## src/rtl/time_counter_hms.sv

```systemverilog
// Hours/minutes/seconds time base: divides clk to a 1 Hz tick and supports
// manual setting of hours and minutes. All fields are plain binary, registered.
module time_counter_hms #(
    parameter int unsigned CLK_FREQ_HZ = 50000000,
    parameter int unsigned INIT_HOUR   = 0,
    parameter int unsigned INIT_MIN    = 0
) (
    input  logic       clk,
    input  logic       rst_n,
    input  logic       i_run,
    input  logic [1:0] i_mode,
    input  logic       i_inc,
    output logic [7:0] o_sec,
    output logic [7:0] o_min,
    output logic [7:0] o_hour,
    output logic       o_tick,
    output logic       o_day_wrap
);

    localparam int unsigned PW = (CLK_FREQ_HZ > 1) ? $clog2(CLK_FREQ_HZ) : 1;
    localparam logic [PW-1:0] PRE_MAX = PW'(CLK_FREQ_HZ - 1);

    typedef enum logic [1:0] {
        MODE_RUN      = 2'd0,
        MODE_SET_HOUR = 2'd1,
        MODE_SET_MIN  = 2'd2,
        MODE_HOLD     = 2'd3
    } mode_e;

    mode_e         w_mode;
    logic [PW-1:0] r_pre,  w_pre_nxt;
    logic [5:0]    r_sec,  w_sec_nxt;
    logic [5:0]    r_min,  w_min_nxt;
    logic [5:0]    r_hour, w_hour_nxt;
    logic          r_inc_d;
    logic          r_tick, w_tick_nxt;
    logic          r_day_wrap, w_day_wrap_nxt;
    logic          w_inc_pulse;
    logic          w_sec_max, w_min_max, w_hour_max;

    assign w_mode      = mode_e'(i_mode);
    assign w_inc_pulse = i_inc & ~r_inc_d;

    // ">=" so any out-of-range value behaves as the maximum and wraps to 0
    assign w_sec_max  = (r_sec  >= 6'd59);
    assign w_min_max  = (r_min  >= 6'd59);
    assign w_hour_max = (r_hour >= 6'd23);

    always_comb begin
        w_pre_nxt      = r_pre;
        w_sec_nxt      = r_sec;
        w_min_nxt      = r_min;
        w_hour_nxt     = r_hour;
        w_tick_nxt     = 1'b0;
        w_day_wrap_nxt = 1'b0;
        unique case (w_mode)
            MODE_RUN: begin
                if (i_run) begin
                    if (r_pre >= PRE_MAX) begin
                        w_pre_nxt  = '0;
                        w_tick_nxt = 1'b1;
                        w_sec_nxt  = w_sec_max ? '0 : r_sec + 6'd1;
                        if (w_sec_max) begin
                            w_min_nxt = w_min_max ? '0 : r_min + 6'd1;
                        end
                        if (w_sec_max && w_min_max) begin
                            w_hour_nxt = w_hour_max ? '0 : r_hour + 6'd1;
                        end
                        w_day_wrap_nxt = w_sec_max & w_min_max & w_hour_max;
                    end else begin
                        w_pre_nxt = r_pre + 1'b1;
                    end
                end
            end
            MODE_SET_HOUR: begin
                w_pre_nxt = '0;
                w_sec_nxt = '0;
                if (w_inc_pulse) begin
                    w_hour_nxt = w_hour_max ? '0 : r_hour + 6'd1;
                end
            end
            MODE_SET_MIN: begin
                w_pre_nxt = '0;
                w_sec_nxt = '0;
                if (w_inc_pulse) begin
                    w_min_nxt = w_min_max ? '0 : r_min + 6'd1;
                end
            end
            MODE_HOLD: begin
                w_pre_nxt = '0;
            end
        endcase
    end

    always_ff @(posedge clk or negedge rst_n) begin
        if (!rst_n) begin
            r_pre      <= '0;
            r_sec      <= '0;
            r_min      <= 6'(INIT_MIN);
            r_hour     <= 6'(INIT_HOUR);
            r_inc_d    <= 1'b1;
            r_tick     <= 1'b0;
            r_day_wrap <= 1'b0;
        end else begin
            r_pre      <= w_pre_nxt;
            r_sec      <= w_sec_nxt;
            r_min      <= w_min_nxt;
            r_hour     <= w_hour_nxt;
            r_inc_d    <= i_inc;
            r_tick     <= w_tick_nxt;
            r_day_wrap <= w_day_wrap_nxt;
        end
    end

    assign o_sec      = {2'b00, r_sec};
    assign o_min      = {2'b00, r_min};
    assign o_hour     = {2'b00, r_hour};
    assign o_tick     = r_tick;
    assign o_day_wrap = r_day_wrap;

endmodule

```

## config.mk

```make
export PLATFORM = ihp-sg13g2
export DESIGN_NAME = time_counter_hms
export DESIGN_NICKNAME = d
export VERILOG_FILES = /design/src/rtl/time_counter_hms.sv
export SDC_FILE = /design/constraint.sdc
export NUM_CORES = 1
export LEC_CHECK = 0
export BUFFER_PORTS_ARGS = -buffer_cell sg13g2_buf_2
export CORE_UTILIZATION = 40
export CTS_BUF_LIST = sg13g2_buf_16
export DETAILED_ROUTE_END_ITERATION = 7
export PLACE_DENSITY = 0.71
export SLEW_MARGIN = 20
export SYNTH_ARGS = -nofsm -noshare
export SYNTH_HDL_FRONTEND = slang
export SYNTH_SLANG_ARGS = --single-unit
```

## constraint.sdc

```tcl
create_clock -name clk -period 3.1 [get_ports clk]
set_clock_uncertainty 0.15 [all_clocks]
set_input_delay 0.62 -clock clk [delete_from_list [all_inputs] [get_ports clk]]
set_output_delay 0.62 -clock clk [all_outputs]
set_load 0.005 [all_outputs]
```

After elaboration in Yosys (flattened, before gate mapping)

Cells that the tools add are included.

Output and inout port bits: 26
Flip-flop bits (word level): 47
Input port bits: 6
Word-level logic and storage cells: 63

Mux-type cells: 25
Bitwise operators: 4
Magnitude comparators: 4
Reductions and logical operators: 10
Add/subtract/negate cells: 4
Eq/ne operators: 9

Operators by type and width:

| operator                                             | count |
|---|---|
| 2-to-1 mux 6 bit                                     | 13 |
| 2-to-1 mux 26 bit                                    | 2 |
| case mux 26 bit (2 select lines)                     | 1 |
| case mux 6 bit (2 select lines)                      | 3 |
| adder 26 x 1 -> 26 bit (second input constant)       | 1 |
| >= comparator 26 bit (second input constant)         | 1 |
| adder 6 x 1 -> 6 bit (second input constant)         | 3 |
| >= comparator 6 bit (second input constant)          | 2 |
| != test 2 bit (second input constant)                | 6 |
| AND reduction 5 bit                                  | 2 |
| >= comparator 6 x 5 -> 1 bit (second input constant) | 1 |
| 2-to-1 mux 1 bit                                     | 6 |
| nonzero test 2 bit                                   | 3 |
| == test 2 bit (second input constant)                | 2 |
| bitwise AND 1 bit                                    | 3 |
| AND reduction 3 bit                                  | 1 |
| OR reduction 3 bit                                   | 1 |
| == test 2 x 1 -> 1 bit (second input constant)       | 1 |
| logical NOT 2 bit                                    | 1 |
| OR reduction 2 bit                                   | 1 |
| logical AND 1 bit                                    | 1 |
| inverter 1 bit                                       | 1 |

Longest topological paths before layout

Gate-level depths: netlist of run 1.

Depth in word-level cells: 6
Depth in mapped cells: 8
Depth with buffers taken out: 6

Worst setup path before layout of run 1

OpenSTA, ideal clock, no wires.

Path kind: input to register
From: in i_mode[1]
To: reg r_pre[24]
Stages: 8
Library setup time: 0.117 ns
Data required time: 2.833 ns
Data arrival time: 1.481 ns
Path buffers: 2
Slack: 1.352 ns
Cell sequence: buf_4 -> nor2_1 -> nand2_1 -> nor3_1 -> a21oi_2 -> buf_2 -> nor4_1 -> a21o_1

Word-level cells in the longest chain between the ends: 3

Ends and longest elaborated chain:

| element                                                        | line | RTL |
|---|---|---|
| start, declared                                                | 11   | `input logic [1:0] i_mode,` |
| == test 2 bit / == test 2 x 1 -> 1 bit (equally long branches) | 56   | `unique case (w_mode)` |
| OR reduction 3 bit (no line)                                   | n/a  |  |
| case mux 26 bit (2 select lines)                               | 56   |  |
| end signal, assigned                                           | 105  | `r_pre <= w_pre_nxt;` |
| end, declared                                                  | 31   | `logic [PW-1:0] r_pre, w_pre_nxt;` |

Several ways; a longest one is shown, not always the timed one.
A chain may end at the register's enable or synchronous reset.

Final worst setup path of run 1

From: in i_mode[1]
To: reg r_pre[15]

Same word-level chain as after synthesis.

==> metrics.cfg, run 1 <==
[floorplanning]
pin_count = 32
dieHeight_um = 145
die_x_um = 145
die_area_sq_mm = 0.0209
core_sq_mm = 0.0115
start_util_pct = 41.7
n_tap_cell = 0
row_count = 28

[cts]
cts_hold_buf = 0
cts.path.max_buffers = 2
path_clk_slew_ps = 20
cts_num_sinks = 46
cts_buffers = 9
cts_root_buffer = buf_16
cts_resized = 0
cts_tree = built
clock_latency_ps = 160
cts_max_level = 3
cts_setup_buffers = 0

[pwr]
power_mw = 1.70
p_int_mw = 1.38
pwr-share-comb_pct = 11.0
vdd_ir_drop_max_mv = 5.13
pwr-share-clk_pct = 35.3
p_sw_share_pct = 19.0
seqPwrFrac_pct = 53.7
p_per_area_mw_per_mm2 = 312
leakage_nw = 406
p_sw_uw = 323

[global_route]
grt_pass1_vias = 2285
grt_overflow = 0
antenna_found_initial = 0
grt_pass1_wl_um = 13500
grt_usage_pct = 5.52
grt_max_degree = 9

[sta]
fin_crit_sh_pct = 59.9
finalCriticalPeriod_ps = 1860
finalSetupTns_ps = 0
setup_violations = 0
slew_violations = 0
slew_headroom_pct = 85.7
drv_fanout = 0
fmax_mhz = 539
tightest_slew_ps = 359
rsz0062_at_grt = false
hold_viol_final = 0

[route]
vias_per_cell = 6.39
wl_metal4_um = 123
firstDrtPassIters = 4
finalWirelength_um = 8080
wirelength_metal2_um = 4310
wl_metal3_um = 3650
drc = 0
num_vias = 2256
ant_nets = 0
drtIter0Drc = 155
wl_per_cell_um = 22.9

[final_layout]
regArea_sq_mm = 0.00225
area_delta_synth_final_pct = 13.4
fillerInstances = 684
diodes = 0
multi_input_area_sq_mm = 0.00232
nets = 359
layout-drive-gt1-share_pct = 10.2

[synthesis]
ys_seq_elements = 46
ys_warn_count = 1
avgSynthCellArea_sq_um = 15.5
synth_area_sq_mm = 0.00480
ys_types = 32
syn_inst = 310
ys_seq_area_share_pct = 46.9

[placed_design]
globalplace.congestion = 0.509
port_buffers = 24
dp_hpwl_um = 6130

[worst_setup_path]
crit_chain = buf_2 > buf_1 > or2_1 > nor3_2 > a22oi_1 > buf_1 > buf_1 > nor2_1
crit_family = buffers and inverters
slowest_stage = or2_1
worst_ep_required_time_ps = 2990
cp_common_cell = buf_1
crit_type = in -> reg
crit_path_end_kind = flip-flop
worstSetupStartpointType = primary input
cp.arrival_ps = 1740
cp_slowest_stage_delay_ps = 200
cp_max_fo = 8
critPathBufInv = 4

[worst_hold_path]
min_path_type = reg -> reg

[outcome]
status = completed

[job]
drv_cap = 0

[cells in the mapped netlist]
cell / count / area share, %
or2_1: 2 / 0.38
and4_1: 5 / 1.5
a21oi_2: 1 / 0.30
nor3_2: 1 / 0.34
nand2_1: 28 / 4.2
nor3_1: 13 / 2.5
xnor2_1: 5 / 1.5
buf_2: 1 / 0.19
a221oi_1: 3 / 0.91
or3_1: 1 / 0.26
a21o_1: 13 / 3.4
dfrbpq_1: 46 / 47
and3_1: 7 / 1.9
nand2b_1: 7 / 1.3
nor4_1: 4 / 0.91
mux2_1: 2 / 0.76
xor2_1: 11 / 3.3
buf_1: 9 / 1.4
nand4_1: 9 / 2.0
nand3_1: 14 / 2.6
nor2_1: 29 / 4.4
a21oi_1: 21 / 4.0
nor2_2: 1 / 0.23
inv_1: 13 / 1.5
and2_1: 17 / 3.2
nor2b_1: 3 / 0.57
tielo: 1 / 0.15
buf_8: 2 / 0.98
o21ai_1: 32 / 6.0
buf_4: 2 / 0.60
nand3b_1: 5 / 1.3
a22oi_1: 2 / 0.45
[registers in the layout, summed over array words and instances (netlist names)]
signal and cells:
r_sec 6, r_inc_d 1, r_hour 5, r_pre 26
r_min 6, o_tick 1, o_day_wrap 1
[power by group through the flow]
stage,Clock [mW],Combinational [mW],Sequential (mW)
after global placement,0,0.182,0.916
after global routing,0.633,0.211,0.921
after floorplan,0,0.118,0.909
after detailed placement,0,0.186,0.917
after CTS,0.608,0.189,0.912
final,0.600,0.187,0.911
[final timing paths]
check	start	end	slack [ps]	cells after the start
max in group asynchronous	rst_n	r_hour[3]$_DFFE_PN0P_	1590	4
hold reg to reg	r_sec[5]$_DFFE_PN0P_	r_sec[5]$_DFFE_PN0P_	140	2
hold / removal	r_sec[5]$_DFFE_PN0P_	r_sec[5]$_DFFE_PN0P_	140	2
min in group asynchronous	rst_n	r_pre[16]$_DFFE_PN0P_	540	1
setup / recovery	i_mode[1]	r_pre[15]$_DFFE_PN0P_	1240	8
setup reg to reg	r_pre[19]$_DFFE_PN0P_	r_pre[17]$_DFFE_PN0P_	1320	8
[metrics by stage]
step / cell area (sq um) / utilization, % / setup slack [ps] / hold slack (ps) / std cells
after floorplan: 4850 / - / 1350 / 129 / 316
after global placement: 5030 / 43.6 / 1120 / 142 / 342
after detailed placement: 5030 / 43.6 / 1080 / 140 / 342
after CTS: 5450 / 47.3 / 1250 / 146 / 353
after global routing: 5450 / 47.3 / 1140 / 157 / 353
final: 5450 / 47.3 / 1240 / 144 / 353
[worst min-delay path, cell delays in order, from the launching register on]
cell      delay (ps)
dfrbpq_1         180
a21oi_1           50
nor2_1            30
[area by class of cell]
type                            count  share of cell area [%]
Clock buffer                        9                    7.49
Clock inverter                      2                   0.200
Inverter                           13                    1.30
Multi-Input combinational cell    236                    42.6
Sequential cell                    46                    41.3
Tie cell                            7                   0.932
Timing Repair Buffer               40                    6.13
[per-layer routing]
metal   part of all wire [%]  track usage (%)  up-vias
Metal1                     -                -     1194
Metal2                    53             14.3     1025
Metal3                    45             8.49       37
Metal4                   1.5                0        0
Metal5                     0                0        -
[cell usage in the layout (no fill, tap or decap), types with 9 or more instances in the layout]
master / instances
dfrbpq_1: 46
o21ai_1: 32
nor2_1: 29
nand2_1: 28
buf_2: 24
a21oi_1: 21
and2_1: 17
buf_1: 16
inv_1: 15
nand3_1: 14
nor3_1: 13
a21o_1: 13
xor2_1: 11
nand4_1: 9
buf_16: 9
[logic make-up (layout without fill, tap and decap cells)]
family          count (synthesis)  count (layout)  share of synthesized area [%]
buf+inv                        27              64                           4.61
flops                          46              46                           46.9
compound gates                 72              72                           15.1
simple gates                  146             146                           27.6
mux                             2               2                          0.755
other cells                     1               7                          0.151
xor+xnor                       16              16                           4.83
(Power assumes the default switching activity.)
==> inputs of run 2 (changes only) <==
==> constraint.sdc (replaced) <==
create_clock -name clk -period 1.9 [get_ports clk]
set_clock_uncertainty 0.15 [all_clocks]
set_input_delay 0.38 -clock clk [delete_from_list [all_inputs] [get_ports clk]]
set_output_delay 0.38 -clock clk [all_outputs]
set_load 0.005 [all_outputs]
==> run 2 against run 1 <==
  * Die area unchanged
  * Utilization up 0.14 points
  * Global-route usage down 0.15 points
  * Via count about the same
==> metrics.cfg, run 2 (synthesis gave the netlist of run 1 again) <==
[global_route]
grt_pass1_wl_um = 13200
antenna_found_initial = 0
grt_max_degree = 9
grt_usage_pct = 5.37
grt_overflow = 0
grt_pass1_vias = 2332

[sta]
finalSetupTns_ps = 0
hold_viol_final = 0
layout_setup_ws_ps = 221
fin_crit_sh_pct = 88.4
tightest_slew_ps = 326
finalCriticalPeriod_ps = 1680
slew_violations = 0
slew_headroom_pct = 87.0
rsz0062_at_grt = false
fmax_mhz = 596
setup_violations = 0
drv_fanout = 0

[route]
drtIter0Drc = 139
num_vias = 2255
finalWirelength_um = 7980
drc = 0
wl_per_cell_um = 22.5
firstDrtPassIters = 4
ant_nets = 0
vias_per_cell = 6.35

[final_layout]
nets = 361
layout-drive-gt1-share_pct = 10.4
regArea_sq_mm = 0.00225
final_cell_mix = dfrbpq_1 (46), o21ai_1 (32), nor2_1 (29), nand2_1 (28), buf_2 (25)
top_register = r_pre
multi_input_area_sq_mm = 0.00232
final_common_cell = dfrbpq_1
fillerInstances = 699
diodes = 0
top_regs = r_pre (26), r_min (6), r_sec (6)
largest_register_ffs = 26
area_delta_synth_final_pct = 13.8

[floorplanning]
n_tap_cell = 0
die_x_um = 145
die_area_sq_mm = 0.0209
core_sq_mm = 0.0115
start_util_pct = 41.7
dieHeight_um = 145
row_count = 28
pin_count = 32

[pwr]
vdd_ir_drop_max_mv = 4.91
p_per_area_mw_per_mm2 = 505
leakage_nw = 403

[worst_setup_path]
cp_max_fo = 8
crit_type = reg -> reg
slowest_stage = dfrbpq_1
worst_ep_required_time_ps = 1790
cp_slowest_stage_delay_ps = 240
ff2ff_setup_slack_ps = 220
worstSetupStartpointType = flip-flop
crit_end = r_min[0]$_DFFE_PN0P_
r2r_cells = 6
crit_path_end_kind = flip-flop
r2r_end = r_min[0]$_DFFE_PN0P_
critical_path.startpoint = r_pre[19]$_DFFE_PN0P_
cp.arrival_ps = 1570
reg2reg_from = r_pre[19]$_DFFE_PN0P_
crit_chain = and4_1 > nand4_1 > a21o_1 > a21oi_1 > nand2b_1 > mux2_1

[cts]
cts_num_sinks = 46
cts_tree = built
cts_setup_buffers = 0
cts.path.max_buffers = 2
cts_root_buffer = buf_16
cts_buffers = 9
cts_hold_buf = 0
path_clk_slew_ps = 20
cts_max_level = 3
clock_latency_ps = 160
cts_resized = 0

[placed_design]
place_ws_ps = 217
globalplace.congestion = 0.509
port_buffers = 24
dp_hpwl_um = 6090

[worst_hold_path]
min_path_type = reg -> reg

[job]
drv_cap = 0

[outcome]
status = completed

-- run 2: where the power goes --
| part | total, mW | switching, mW | internal (mW) |
|---|---|---|---|
| Sequential | 1.49 | 0.0701 | 1.42 |
| Combinational | 0.301 | 0.164 | 0.137 |
| Clock | 0.975 | 0.284 | 0.690 |
-- run 2: layout make-up --
type	instances	area share, %
multi-input combinational	236	42.5
clock buffer	9	7.47
timing repair buffer	42	6.41
clock inverter	2	0.199
sequential	46	41.2
inverter	13	1.29
tie	7	0.929
-- run 2: critical path: cells and delay by family, from the launching register on --
| family | cells | cell delay [ps] |
|---|---|---|
| DFF | 1 | 240 |
| and+or+nand+nor | 3 | 540 |
| AOI/OAI and AO/OA | 2 | 420 |
| muxes | 1 | 200 |
-- run 2: how the worst min path moves through the flow --
stage | from | endpoint | slack (ps) | cells after the start
final | r_sec[5]$_DFFE_PN0P_ | r_sec[5]$_DFFE_PN0P_ | 150 | 2
after CTS | r_sec[5]$_DFFE_PN0P_ | r_sec[5]$_DFFE_PN0P_ | 160 | 2
after global routing | i_inc | r_inc_d$_DFF_PN1_ | 190 | 2
after global placement | r_sec[5]$_DFFE_PN0P_ | r_sec[5]$_DFFE_PN0P_ | 140 | 2
after floorplan | r_sec[5]$_DFFE_PN0P_ | r_sec[5]$_DFFE_PN0P_ | 130 | 2
after detailed placement | r_sec[5]$_DFFE_PN0P_ | r_sec[5]$_DFFE_PN0P_ | 150 | 2
-- run 2: metal layers --
metal | track usage, % | up-vias | routed length [um] | share of wire [%]
Metal1 | - | 1191 | - | -
Metal5 | 0 | - | 0 | 0
Metal2 | 13.2 | 1027 | 4180 | 52
Metal3 | 8.72 | 37 | 3650 | 46
Metal4 | 0.109 | 0 | 157 | 2.0
-- run 2: through the flow --
step                      hold WS [ps]  area (sq um)  total power [mW]  util (%)  cells
after floorplan                    129          4850              1.68         -    316
after global placement             142          5050              1.79      43.8    344
after detailed placement           151          5050              1.80      43.8    344
after CTS                          158          5470              2.78      47.4    355
after global routing               187          5470              2.87      47.4    355
final                              149          5470              2.76      47.4    355
